$ cat src/rtl/i2c_poll_scheduler.sv
// i2c_poll_scheduler: periodically reads REG_ADDR of sensor DEV_ADDR through the I2C master and publishes the beat value.
// Latency: poll tick -> m_start 2 cycles (master idle); m_done -> bpm_valid 2 cycles.
// Backpressure: m_start is held off while m_busy=1; ticks arriving while a poll is pending are dropped.
// Optional: define HR_AVG4_EN to publish the mean of the last 4 good samples instead of the raw byte.
module i2c_poll_scheduler #(
  parameter int unsigned POLL_PERIOD = 1000,
  parameter int unsigned TIMEOUT     = 500,
  parameter int unsigned MAX_RETRY   = 2,
  parameter logic [7:0]  DEV_ADDR    = 8'h0A,
  parameter logic [7:0]  REG_ADDR    = 8'h00
) (
  input  logic        clk,
  input  logic        reset,
  input  logic        enable,
  output logic        m_start,
  output logic [7:0]  m_add,
  output logic [7:0]  m_reg,
  input  logic        m_busy,
  input  logic        m_done,
  input  logic        m_ack_err,
  input  logic [7:0]  m_dout,
  output logic [7:0]  bpm,
  output logic        bpm_valid,
  output logic        err,
  output logic [15:0] sample_cnt,
  output logic [2:0]  state_dbg
);

  localparam int unsigned TICK_W = $clog2(POLL_PERIOD);
  localparam int unsigned TO_W   = $clog2(TIMEOUT);
  localparam logic [TICK_W-1:0] TICK_LAST = TICK_W'(POLL_PERIOD - 1);
  localparam logic [TO_W-1:0]   TO_LAST   = TO_W'(TIMEOUT - 1);
  localparam logic [2:0]        MAX_R     = 3'(MAX_RETRY);

  typedef enum logic [2:0] {
    S_IDLE      = 3'd0,
    S_WAIT_TICK = 3'd1,
    S_ISSUE     = 3'd2,
    S_WAIT_DONE = 3'd3,
    S_CHECK     = 3'd4,
    S_PUBLISH   = 3'd5,
    S_FAIL      = 3'd6,
    S_BACKOFF   = 3'd7
  } state_t;

  state_t            state_q, state_d;
  logic [TICK_W-1:0] tick_q;
  logic              tick_pend_q;
  logic [TO_W-1:0]   to_q;
  logic [2:0]        retry_q;
  logic [7:0]        cap_q;
  logic              ack_q;
  logic [7:0]        bpm_q;
  logic              bpm_valid_q;
  logic              err_q;
  logic [15:0]       cnt_q;
  logic              pub;
  logic [7:0]        pub_val;

  // A good read is committed on the CHECK->PUBLISH edge so bpm and its strobe appear together.
  assign pub = (state_q == S_CHECK) && !ack_q;

  // State register.
  always_ff @(posedge clk) begin
    if (reset) state_q <= S_IDLE;
    else       state_q <= state_d;
  end

  // Next-state logic; dropping enable never aborts a transaction already started.
  always_comb begin
    state_d = state_q;
    case (state_q)
      S_IDLE:      if (enable) state_d = S_WAIT_TICK;
      S_WAIT_TICK: begin
        if (!enable)                     state_d = S_IDLE;
        else if (tick_pend_q && !m_busy) state_d = S_ISSUE;
      end
      // Hold here if the master became busy since the decision, so m_start never overlaps m_busy.
      S_ISSUE:     if (!m_busy) state_d = S_WAIT_DONE;
      S_WAIT_DONE: begin
        if (m_done)              state_d = S_CHECK;
        else if (to_q == TO_LAST) state_d = S_FAIL;
      end
      S_CHECK:     state_d = ack_q ? S_FAIL : S_PUBLISH;
      S_PUBLISH:   state_d = enable ? S_WAIT_TICK : S_IDLE;
      S_FAIL: begin
        if (retry_q < MAX_R) state_d = S_BACKOFF;
        else                 state_d = enable ? S_WAIT_TICK : S_IDLE;
      end
      S_BACKOFF: begin
        if (!enable)     state_d = S_IDLE;
        else if (!m_busy) state_d = S_ISSUE;
      end
      default:     state_d = S_IDLE;
    endcase
  end

  // Outputs decoded from the current state.
  always_comb begin
    m_start    = (state_q == S_ISSUE) && !m_busy;
    m_add      = DEV_ADDR;
    m_reg      = REG_ADDR;
    state_dbg  = state_q;
    bpm        = bpm_q;
    bpm_valid  = bpm_valid_q;
    err        = err_q;
    sample_cnt = cnt_q;
  end

  // Free-running poll period counter, only while enabled.
  always_ff @(posedge clk) begin
    if (reset || !enable)      tick_q <= '0;
    else if (tick_q == TICK_LAST) tick_q <= '0;
    else                       tick_q <= tick_q + TICK_W'(1);
  end

  // Single pending-poll flag; a fresh tick wins over consumption in the same cycle, and
  // disabling discards any stale request so re-enable starts from a clean period.
  always_ff @(posedge clk) begin
    if (reset || !enable)                                tick_pend_q <= 1'b0;
    else if (tick_q == TICK_LAST)                        tick_pend_q <= 1'b1;
    else if (state_q == S_WAIT_TICK && state_d == S_ISSUE) tick_pend_q <= 1'b0;
  end

  // Transaction timeout counter, restarted for every attempt.
  always_ff @(posedge clk) begin
    if (reset)                       to_q <= '0;
    else if (state_q == S_ISSUE)     to_q <= '0;
    else if (state_q == S_WAIT_DONE) to_q <= to_q + TO_W'(1);
  end

  // Capture the master result on completion.
  always_ff @(posedge clk) begin
    if (reset) begin
      cap_q <= 8'd0;
      ack_q <= 1'b0;
    end else if (state_q == S_WAIT_DONE && m_done) begin
      cap_q <= m_dout;
      ack_q <= m_ack_err;
    end
  end

  // Retry bookkeeping within one poll.
  always_ff @(posedge clk) begin
    if (reset) begin
      retry_q <= 3'd0;
    end else begin
      case (state_q)
        S_PUBLISH: retry_q <= 3'd0;
        S_FAIL:    retry_q <= (retry_q < MAX_R) ? retry_q + 3'd1 : 3'd0;
        S_BACKOFF: if (!enable) retry_q <= 3'd0;
        default:   retry_q <= retry_q;
      endcase
    end
  end

  // Published value, strobe, sample counter and sticky error.
  always_ff @(posedge clk) begin
    if (reset) begin
      bpm_q       <= 8'd0;
      bpm_valid_q <= 1'b0;
      err_q       <= 1'b0;
      cnt_q       <= 16'd0;
    end else begin
      bpm_valid_q <= pub;
      if (pub) begin
        bpm_q <= pub_val;
        cnt_q <= cnt_q + 16'd1;
        err_q <= 1'b0;
      end else if (state_q == S_FAIL && !(retry_q < MAX_R)) begin
        err_q <= 1'b1;
      end
    end
  end

`ifdef HR_AVG4_EN
  // Three previous good samples (zero until filled) and how many are valid.
  logic [7:0]  h0_q, h1_q, h2_q;
  logic [1:0]  nprev_q;
  logic [9:0]  sum;
  logic [19:0] third;

  // Running mean; divide by 3 as multiply by 683/2048, exact floor for sums up to 765.
  always_comb begin
    sum     = 10'(cap_q) + 10'(h0_q) + 10'(h1_q) + 10'(h2_q);
    third   = 20'(sum) * 20'd683;
    pub_val = 8'd0;
    case (nprev_q)
      2'd0:    pub_val = sum[7:0];
      2'd1:    pub_val = sum[8:1];
      2'd2:    pub_val = third[18:11];
      default: pub_val = sum[9:2];
    endcase
  end

  // Shift history on every published sample.
  always_ff @(posedge clk) begin
    if (reset) begin
      h0_q    <= 8'd0;
      h1_q    <= 8'd0;
      h2_q    <= 8'd0;
      nprev_q <= 2'd0;
    end else if (pub) begin
      h0_q <= cap_q;
      h1_q <= h0_q;
      h2_q <= h1_q;
      if (nprev_q != 2'd3) nprev_q <= nprev_q + 2'd1;
    end
  end
`else
  // Raw byte straight from the sensor.
  always_comb begin
    pub_val = cap_q;
  end
`endif

endmodule
$ cat config.mk
export PLATFORM = asap7
export DESIGN_NAME = i2c_poll_scheduler
export DESIGN_NICKNAME = d
export VERILOG_FILES = /design/src/rtl/i2c_poll_scheduler.sv
export SDC_FILE = /design/constraint.sdc
export NUM_CORES = 1
export LEC_CHECK = 0
export BUFFER_PORTS_ARGS = -buffer_cell BUFx2_ASAP7_75t_R
export CAP_MARGIN = 20
export CORE_MARGIN = 1
export CORE_UTILIZATION = 55
export CORNER = TC
export CTS_BUF_LIST = BUFx8_ASAP7_75t_R
export CTS_CLUSTER_SIZE = 24
export DETAILED_ROUTE_END_ITERATION = 8
export HOLD_SLACK_MARGIN = 8.0
export PLACE_DENSITY = 0.78
export SYNTH_ARGS = -nofsm -noshare
export SYNTH_HDL_FRONTEND = slang
export SYNTH_SLANG_ARGS = --single-unit
$ cat constraint.sdc
# times in ps, capacitances in fF
create_clock -name clk -period 562 [get_ports clk]
set_clock_uncertainty 20 [all_clocks]
set_input_delay 28.1 -clock clk [delete_from_list [all_inputs] [get_ports clk]]
set_output_delay 28.1 -clock clk [all_outputs]
set_load 10 [all_outputs]
==> summary.txt, run 1 <==
Outcome
  – Status: completed

Worst hold path
  – Hold Path Class: primary input to register

Clock tree
  – Post-CTS resize count: 0
  – Clock sinks: 60
  – Total CTS buffers: 9
  – CTS tree: built
  – Max Buffers Root-to-Sink: 2
  – Worst-Skew Late Latency: 52 ps
  – CTS Root Cell: BUFx8
  – CTS H-tree depth: 3
  – Post-CTS Setup Repair Bufs: 0
  – CTS clk-pin slew, worst paths: 16 ps

STA
  – Slew Limit Fails: 0
  – Final setup fails: 0
  – Final WS setup: slightly below 200 ps
  – Max Freq: ~2700 MHz
  – Setup TNS Final: 0 ps
  – Least-Margin Pin Slew: 257 ps
  – Unrepaired setup endpoints after global routing: no
  – Final Hold Fails: 0
  – Final Cycle Share: 0.655
  – Slew headroom: 0.198
  – Final min period: approximately 370 ps

Floorplanning
  – Initial Util: 0.561
  – Core ar.: roughly 76 µm²
  – # IOs: 60
  – Row cnt: 32
  – Die H: around 11 µm
  – Chip width: ~11 µm
  – Die area: 116 µm²

Pwr
  – Max VDD drop: 1.32 mV
  – Lkg Pwr: 45.0 nW
  – Total power: 0.000265 W
  – Power Density: 5380 mW/mm²

Critical path
  – Slowest CP cell: AND3x1
  – Data required time of the worst path: slightly below 600 ps
  – Crit path DAT: slightly below 400 ps
  – Critical Path Max Stage Delay: 107 ps
  – CP Buf/Inv Count: 1
  – Crit path cell chain: INVx1 -> AND3x1 -> AO211x2 -> AO222x2
  – Startpoint types: register
  – Critical Path Sink Type: register
  – CP max FO: 21
  – Cell family with most CP delay: simple AND/OR/NAND/NOR gates
  – Crit path kind: register to register

Routing
  – Routed vias/inst: 6.56
  – Average routed wire per standard cell: roughly 1.6 µm
  – Remaining antenna violation count after routing: 0
  – Violation count after the first detailed-route iteration: 95
  – DRT Wirelength: 720 µm
  – DRC errors left: 0
  – DR pass1 iterations: 4
  – Total number of vias: 2997

Global route
  – Largest net degree at the start of global routing: 42
  – Global route overflow: 0
  – Vias in the first global route: 2859
  – Total track usage: 0.0792
  – Global-route wire length before repair: 1180 µm

Final layout
  – Fillers: 422
  – Antenna fix cells: 0
  – Fin nets: 402
  – Final Instance Count excl. Fillers: 457
  – Final instance area: 49.3 µm²
  – Synth-to-Final Area Change: 16.3%
  – Most frequent cells in the layout: BUFx2, DFFHQNx1, INVx1, NAND2x1, AND3x1
  – Most common cell after layout, fill and taps aside: BUFx2
  – Share of layout cells above drive strength 1: 0.354

Synth
  – Yosys reg bits: 60
  – Post-Synthesis Cells: 333
  – Distinct cells, synth: 33
  – Post-synthesis xor/xnor area fraction: 0.0265
  – Asr flop ratio synth: 0
  – Sequential area share after synthesis: 0.413
  – Mapped cell area: 42.4 µm²
  – Largest family of logic cells by synthesized area: simple AND/OR/NAND/NOR gates
  – Post-synthesis simple-gate area fraction: 0.286
  – Adder-Cell Fraction of Synth Area: 0
  – Number of synthesis warnings: 1
  – Main synth FF type: DFFHQNx1
  – Post-synthesis area per instance: 0.127 µm²
  – Compound-gate portion of the synthesized area: 0.166

Placement
  – Dpl hpwl: slightly below 500 µm
  – I/O Buffers: 43
  – Dpl cell area: 45.2 µm²
  – Placement-stage worst setup slack: a little under 200 ps
  – Global placer's final weighted congestion: 0.517
  – DP Cell Count: 418

Flow run
  – Max-cap violations: 0
## flip-flops by register name, summed over array words and instances (netlist names)
name / flops
sample_cnt: 16
tick_q: 10
to_q: 9
bpm: 8
cap_q: 8
state_dbg: 3
retry_q: 2
ack_q: 1
bpm_valid: 1
err: 1
tick_pend_q: 1
## power breakdown
part	internal, W	switching, W	total [W]
Combinational	0.00000627	0.0000143	0.0000206
Clock	0.0000604	0.0000552	0.000116
Sequential	0.000127	0.00000132	0.000129
## final timing paths
| kind | startpoint | endpoint | slack (ps) | depth (start not counted) |
|---|---|---|---|---|
| worst max-delay path | state_dbg[2] | state_dbg[0] | 194 | 4 |
| worst max register to register | state_dbg[2] | state_dbg[0] | 194 | 4 |
| worst min-delay path | reset | sample_cnt[7] | 12 | 4 |
| worst min register to register | to_q[6] | to_q[6] | 37 | 1 |
## cells by family after synthesis
group | after synthesis
and+or+nand+nor | 130
DFF | 60
xor gates and xnor gates | 7
buffers and inverters | 76
AOI/OAI and AO/OA | 58
other | 2
## worst min-delay path, cell delays in order
cell and delay (ps):
BUFx2 13, BUFx2 24, NOR2x1 11, AO21x1 20
## metrics by stage
step | hold slack [ps] | utilization
6_report | 12.3 | 0.652
5_1_grt | 12.4 | 0.652
4_1_cts | 10.6 | 0.652
3_5_place_dp | 36.5 | 0.598
3_3_place_gp | 36.0 | 0.598
2_1_floorplan | 27.5 | -
## per-layer routing
| metal | track usage | wire (µm) | up-vias |
|---|---|---|---|
| M2 | 0.170 | 271 | 1578 |
| M6 | 0 | 0 | 0 |
| M1 | - | - | 1218 |
| M5 | 0.0337 | 38 | 0 |
| M3 | 0.152 | 340 | 160 |
| M7 | 0 | 0 | - |
| M4 | 0.0335 | 71 | 41 |
## cell usage after synthesis (3+ instances only)
cell      count  area, µm²
BUFx3         5      0.437
XNOR2x2       3      0.481
OR2x2         9      0.787
AOI211x1      4      0.700
DFFHQNx1     60       17.5
XOR2x2        4      0.642
AND3x1       28       2.45
OR4x1        16       1.63
OA211x2      19       2.22
OA21x2        6      0.612
BUFx2        30       2.19
AOI21x1       4      0.467
AND2x2       11      0.962
OR5x1         7      0.816
AND4x1        4      0.408
INVx1        39       1.71
OR3x1        15       1.31
NAND2x1      28       2.45
NOR2x1       10      0.875
AO21x1        8      0.700
OAI21x1      11       1.28
## area by class of cell
type	instances	area (µm²)	share of cell area
Multi-Input combinational cell	195	20.3	0.411
Sequential cell	60	17.5	0.355
Timing Repair Buffer	66	4.81	0.0976
Tap cell	64	1.87	0.0379
Inverter	40	1.76	0.0358
Clock buffer	9	1.57	0.0319
Clock inverter	7	0.816	0.0166
Tie cell	16	0.700	0.0142
## what timing repair did
action                                  in CTS  in global routing
hold buffers                                23                  0
hold endpoints to repair                    20                  0
endpoints found under the setup margin       0                  0
Power figures use the tool's default switching activity.
==> run 2, diff against run 1 <==
--- a/config.mk
+++ b/config.mk
@@ -8,13 +8,13 @@
 export BUFFER_PORTS_ARGS = -buffer_cell BUFx2_ASAP7_75t_R
 export CAP_MARGIN = 20
 export CORE_MARGIN = 1
-export CORE_UTILIZATION = 55
+export CORE_UTILIZATION = 52
 export CORNER = TC
 export CTS_BUF_LIST = BUFx8_ASAP7_75t_R
 export CTS_CLUSTER_SIZE = 24
 export DETAILED_ROUTE_END_ITERATION = 8
 export HOLD_SLACK_MARGIN = 8.0
-export PLACE_DENSITY = 0.78
+export PLACE_DENSITY = 0.77
 export SYNTH_ARGS = -nofsm -noshare
 export SYNTH_HDL_FRONTEND = slang
 export SYNTH_SLANG_ARGS = --single-unit
==> constraint.sdc (replaced) <==
# times in ps, capacitances in fF
create_clock -name clk -period 330 [get_ports clk]
set_clock_uncertainty 20 [all_clocks]
set_input_delay 16.5 -clock clk [delete_from_list [all_inputs] [get_ports clk]]
set_output_delay 16.5 -clock clk [all_outputs]
set_load 10 [all_outputs]
==> run 2 against run 1 <==
Net effect:
- cell area up 1.4%
- sequential share of layout area down 0.50 points
- die area up 4.7%
- global-route usage down 0.39 points
- wire length down 0.28%
- sequential power up 70%
- setup slack worse by 150 ps
- clock power up 64%
- largest cell class unchanged
- combinational power up 82%
- final cell count up 2.6%
- count of clock-buffer cells in the layout up 1
==> summary.txt, run 2 (synthesis gave the netlist of run 1 again) <==
Routing
  – DRC errors left: 0 (unchanged)
  – Remaining antenna violation count after routing: 0 (unchanged)
  – DRT Wirelength: 718 µm (-0.28%)
  – Violation count after the first detailed-route iteration: 81 (-15%)
  – DR pass1 iterations: 4 (unchanged)
  – Total number of vias: 3039 (+1.4%)
  – Average routed wire per standard cell: 1.53 µm (-2.8%)
  – Routed vias/inst: 6.48 (-1.2%)

Placement
  – Dpl cell area: 46.0 µm² (+1.8%)
  – Dpl hpwl: 511 µm (+4.0%)
  – Global placer's final weighted congestion: 0.521 (+0.77%)
  – I/O Buffers: 43 (unchanged)

Clock tree
  – CTS Root Cell: BUFx8
  – Post-CTS resize count: 0 (unchanged)
  – CTS tree: built
  – Max Buffers Root-to-Sink: 2 (unchanged)
  – CTS H-tree depth: 3 (unchanged)
  – Worst-Skew Late Latency: 52 ps (about the same)
  – Total CTS buffers: 9 (unchanged)
  – Clock sinks: 60 (unchanged)
  – CTS clk-pin slew, worst paths: 14 ps (-2 ps)

Floorplanning
  – Row cnt: 33 (+3.1%)
  – Chip width: 11.0 µm (+2.3%)
  – Core ar.: 79.9 µm² (+5.7%)
  – Initial Util: 0.531 (-0.0301)
  – # IOs: 60 (unchanged)
  – Die area: 122 µm² (+4.7%)
  – Die H: 11.0 µm (+2.3%)

Pwr
  – Total power: 0.000446 W (+68%)
  – Max VDD drop: 2.25 mV (+71%)
  – Power Density: 8930 mW/mm² (+66%)
  – Lkg Pwr: 46.6 nW (+3.5%)

Critical path
  – Data required time of the worst path: 294 ps (-289 ps)
  – Crit path DAT: 250 ps (-138 ps)
  – CP max FO: 8 (-62%)
  – Crit path kind: register to primary output
  – Critical Path Sink Type: primary output
  – Startpoint types: register

Final layout
  – Fillers: 428 (+1.4%)
  – Most frequent cells in the layout: BUFx2, DFFHQNx1, INVx1, NAND2x1, AND3x1
  – Final instance area: 50.0 µm² (+1.4%)
  – Multi-input gate area: 20.3 µm² (unchanged)
  – Synth-to-Final Area Change: 18.0%
  – Antenna fix cells: 0 (unchanged)
  – Share of layout cells above drive strength 1: 0.365 (+0.0111)
  – Fin nets: 412 (+2.5%)
  – Max reg flops: 16 (unchanged)
  – Most common cell after layout, fill and taps aside: BUFx2
  – Register Area: 17.5 µm² (unchanged)

STA
  – Final setup fails: 0 (unchanged)
  – Unrepaired setup endpoints after global routing: no
  – Least-Margin Pin Slew: 108 ps (-148 ps)
  – Setup TNS Final: 0 ps (unchanged)
  – Final Cycle Share: 0.870
  – Max Freq: roughly 3500 MHz
  – Slew headroom: 0.662 (+0.464)
  – Slew Limit Fails: 0 (unchanged)
  – Final min period: 287 ps
  – Final Hold Fails: 0 (unchanged)

Global route
  – Global route overflow: 0 (unchanged)
  – Total track usage: 0.0752 (-0.00395)
  – Global-route wire length before repair: 1200 µm (+1.7%)
  – Largest net degree at the start of global routing: 22 (-48%)
  – Vias in the first global route: 2859 (unchanged)

Flow run
  – Max-cap violations: 0 (unchanged)

Outcome
  – Status: completed

Worst hold path
  – Hold Path Class: primary input to register
-- run 2: power by group --
part           switching, W  internal, W  leakage [nW]   total, W
clock network     0.0000825     0.000108          2.75   0.000190
logic             0.0000256    0.0000118          30.7  0.0000374
registers        0.00000109     0.000217          13.1   0.000219
-- run 2: metal layers --
layer | GRT usage | up-vias | wire, µm
M1 | - | 1238 | -
M2 | 0.168 | 1583 | 287
M3 | 0.136 | 168 | 325
M4 | 0.0256 | 50 | 65
M5 | 0.0416 | 0 | 39
M6 | 0 | 0 | 0
M7 | 0 | - | 0
-- run 2: layout make-up --
class | count | area share
multi-input cells | 195 | 0.405
flip-flops and latches | 60 | 0.350
repair buffers | 76 | 0.114
well taps | 66 | 0.0385
inverters | 40 | 0.0353
clock buffers | 10 | 0.0350
tie cells | 16 | 0.0140
clock inverters | 6 | 0.00758
-- run 2: worst paths after layout --
path / from / to / slack (ps) / depth (start not counted)
max: state_dbg[0] / m_start / 43 / 5
min: m_dout[7] / cap_q[7] / 11 / 4
max reg2reg: sample_cnt[3] / sample_cnt[14] / 43 / 4
min reg2reg: to_q[6] / to_q[6] / 37 / 1
-- run 2: stage by stage --
step	cells	hold WS (ps)	util	setup slack [ps]
CTS	469	9.50	0.626	43.8
global route	469	8.52	0.626	33.7
floorplan	347	15.9	-	47.6
global placement	428	28.6	0.576	43.3
finish	469	10.7	0.626	43.0
detailed placement	428	29.5	0.576	39.6
-- run 2: what timing repair did --
action                                 CTS  global route
setup buffers                            0             0
hold buffers                            25             0
endpoints found under the hold margin   27             0
-- run 2: worst max-delay path, cell delays in order, from the launching register on --
cell and delay (ps):
DFFHQNx1 65, BUFx3 34, NAND2x1 20, OR3x1 32
INVx1 9, BUFx2 36
==> run 3, diff against run 2 <==
--- a/config.mk
+++ b/config.mk
@@ -15,6 +15,7 @@
 export DETAILED_ROUTE_END_ITERATION = 8
 export HOLD_SLACK_MARGIN = 8.0
 export PLACE_DENSITY = 0.77
+export RECOVER_POWER = 100
 export SYNTH_ARGS = -nofsm -noshare
 export SYNTH_HDL_FRONTEND = slang
 export SYNTH_SLANG_ARGS = --single-unit
==> run 3 against run 2 <==
Net effect:
- sequential power about the same
- clock power about the same
- first-iteration DRC count up 9.9%
- sequential share of layout area up 0.23 points
- global-route usage unchanged
- die area unchanged
- highest routed layer unchanged
==> summary.txt, run 3 (synthesis gave the netlist of run 1 again) <==
Placement
  – DP Cell Count: 428 (unchanged)
  – Global placer's final weighted congestion: 0.521 (unchanged)
  – I/O Buffers: 43 (unchanged)
  – Placement-stage worst setup slack: 39.6 ps (unchanged)
  – Dpl hpwl: 511 µm (unchanged)

Final layout
  – Max reg flops: 16 (unchanged)
  – Finished Core Util: 0.622 (-0.00402)
  – Antenna fix cells: 0 (unchanged)
  – Most common cell after layout, fill and taps aside: BUFx2
  – Fillers: 436 (+1.9%)
  – Final Instance Count excl. Fillers: 469 (unchanged)
  – Multi-input gate area: 20.1 µm² (-0.86%)
  – Fin nets: 412 (unchanged)
  – Register Area: 17.5 µm² (unchanged)
  – Share of layout cells above drive strength 1: 0.360 (-0.00496)
  – Most frequent cells in the layout: BUFx2, DFFHQNx1, INVx1, NAND2x1, AND3x1
  – Synth-to-Final Area Change: 17.2%

Critical path
  – Cell mode on critical path: BUFx2
  – Critical Path Sink Type: primary output
  – Cell family with most CP delay: buffers and inverters
  – CP Buf/Inv Count: 3 (unchanged)
  – Crit path kind: register to primary output
  – Data required time of the worst path: 294 ps (about the same)
  – Crit path DAT: 256 ps (+5 ps)
  – Slowest CP cell: DFFHQNx1
  – CP max FO: 8 (unchanged)
  – Crit path cell chain: BUFx2 -> NAND2x1 -> OR3x1 -> INVx1 -> BUFx2
  – Startpoint types: register
  – Critical Path Max Stage Delay: 65 ps (about the same)

Outcome
  – Status: completed

STA
  – Unrepaired setup endpoints after global routing: no
  – Final WS setup: 37.6 ps (-5.45 ps)
  – Least-Margin Pin Slew: 106 ps (-2.46 ps)
  – Final Cycle Share: 0.886 (+0.0165)
  – Final min period: 292 ps (+5.45 ps)
  – Slew Limit Fails: 0 (unchanged)
  – Final setup fails: 0 (unchanged)
  – Max Freq: 3420 MHz (-1.9%)
  – Slew headroom: 0.669 (+0.00768)
  – Setup TNS Final: 0 ps (unchanged)
  – Final Hold Fails: 0 (unchanged)

Routing
  – Violation count after the first detailed-route iteration: 89 (+9.9%)
  – DRC errors left: 0 (unchanged)
  – Routed vias/inst: 6.39 (-1.3%)
  – Remaining antenna violation count after routing: 0 (unchanged)
  – Total number of vias: 2998 (-1.3%)
  – Average routed wire per standard cell: 1.52 µm (-0.56%)
  – DRT Wirelength: 714 µm (-0.56%)
  – DR pass1 iterations: 4 (unchanged)

Clock tree
  – CTS H-tree depth: 3 (unchanged)
  – CTS Root Cell: BUFx8
  – Total CTS buffers: 9 (unchanged)
  – CTS tree: built
  – CTS clk-pin slew, worst paths: 14 ps (about the same)
  – Worst-Skew Late Latency: 53 ps (about the same)
  – Clock sinks: 60 (unchanged)
  – Max Buffers Root-to-Sink: 2 (unchanged)
  – Post-CTS Setup Repair Bufs: 0 (unchanged)

Global route
  – GRT M3 Usage: 0.136 (unchanged)
  – Global route overflow: 0 (unchanged)
  – GRT busiest layer: M2
  – Total track usage: 0.0752 (unchanged)
  – M4 Use GR: 0.0256 (unchanged)
  – Global-route wire length before repair: 1200 µm (unchanged)
  – Largest net degree at the start of global routing: 22 (unchanged)
  – Vias in the first global route: 2859 (unchanged)
  – Grt M2 use: 0.168 (unchanged)

Pwr
  – Power Density: 8980 mW/mm² (+0.57%)
  – Max VDD drop: 2.28 mV (+1.4%)
  – Lkg Pwr: 46.0 nW (-1.3%)

Floorplanning
  – Die area: 122 µm² (unchanged)
  – Initial Util: 0.531 (unchanged)
  – Core ar.: 79.9 µm² (unchanged)
  – # IOs: 60 (unchanged)
  – Row cnt: 33 (unchanged)
  – Chip width: 11.0 µm (unchanged)
  – Die H: 11.0 µm (unchanged)

Worst hold path
  – Hold Path Class: primary input to register

Flow run
  – Max-cap violations: 0 (unchanged)
==> run 3: routing by layer <==
metal / up-vias / wire, µm
M7: - / 0
M2: 1539 / 284
M6: 0 / 0
M3: 170 / 323
M4: 51 / 67
M5: 0 / 39
M1: 1238 / -
==> run 3: what timing repair did <==
| item | 4_1_cts | 5_1_grt |
|---|---|---|
| endpoints found under the hold margin | 27 | 0 |
| resized for setup | 0 | 0 |
| hold buffers | 25 | 0 |
==> run 3: final cells by class <==
| type | count | area share |
|---|---|---|
| clock buffers | 10 | 0.0352 |
| multi-input cells | 195 | 0.404 |
| well taps | 66 | 0.0387 |
| repair buffers | 76 | 0.112 |
| inverters | 40 | 0.0352 |
| flip-flops and latches | 60 | 0.352 |
| tie cells | 16 | 0.0141 |
| clock inverters | 6 | 0.00763 |
==> run 3: worst min-delay path: cells and delay by family <==
| kind | cells | cell delay (ps) |
|---|---|---|
| buffers and inverters | 3 | 49 |
| AO/OA/AOI/OAI | 1 | 30 |
==> run 3: report_power, final <==
group | total [W] | switching, W | leakage [nW] | internal, W
Combinational | 0.0000370 | 0.0000253 | 30.1 | 0.0000116
Clock | 0.000191 | 0.0000827 | 2.75 | 0.000108
Sequential | 0.000219 | 0.00000106 | 13.1 | 0.000217
Total | 0.000446 | 0.000109 | 46.0 | 0.000337
==> run 3: path summary, 6_finish.rpt <==
path,start,to,slack (ps),depth (start not counted)
hold / removal,m_dout[7],cap_q[7],10,4
hold reg to reg,to_q[6],to_q[6],37,1
setup reg to reg,state_dbg[1],bpm[0],43,5
setup / recovery,state_dbg[0],m_start,38,5
==> run 3: per-stage QoR <==
stage / power (W) / instance area, µm² / hold slack (ps)
3_3_place_gp: 0.000257 / 46.0 / 28.6
2_1_floorplan: 0.000256 / 43.0 / 15.9
4_1_cts: 0.000449 / 50.0 / 9.50
6_report: 0.000446 / 49.7 / 10.4
3_5_place_dp: 0.000257 / 46.0 / 29.5
5_1_grt: 0.000457 / 49.7 / 8.52
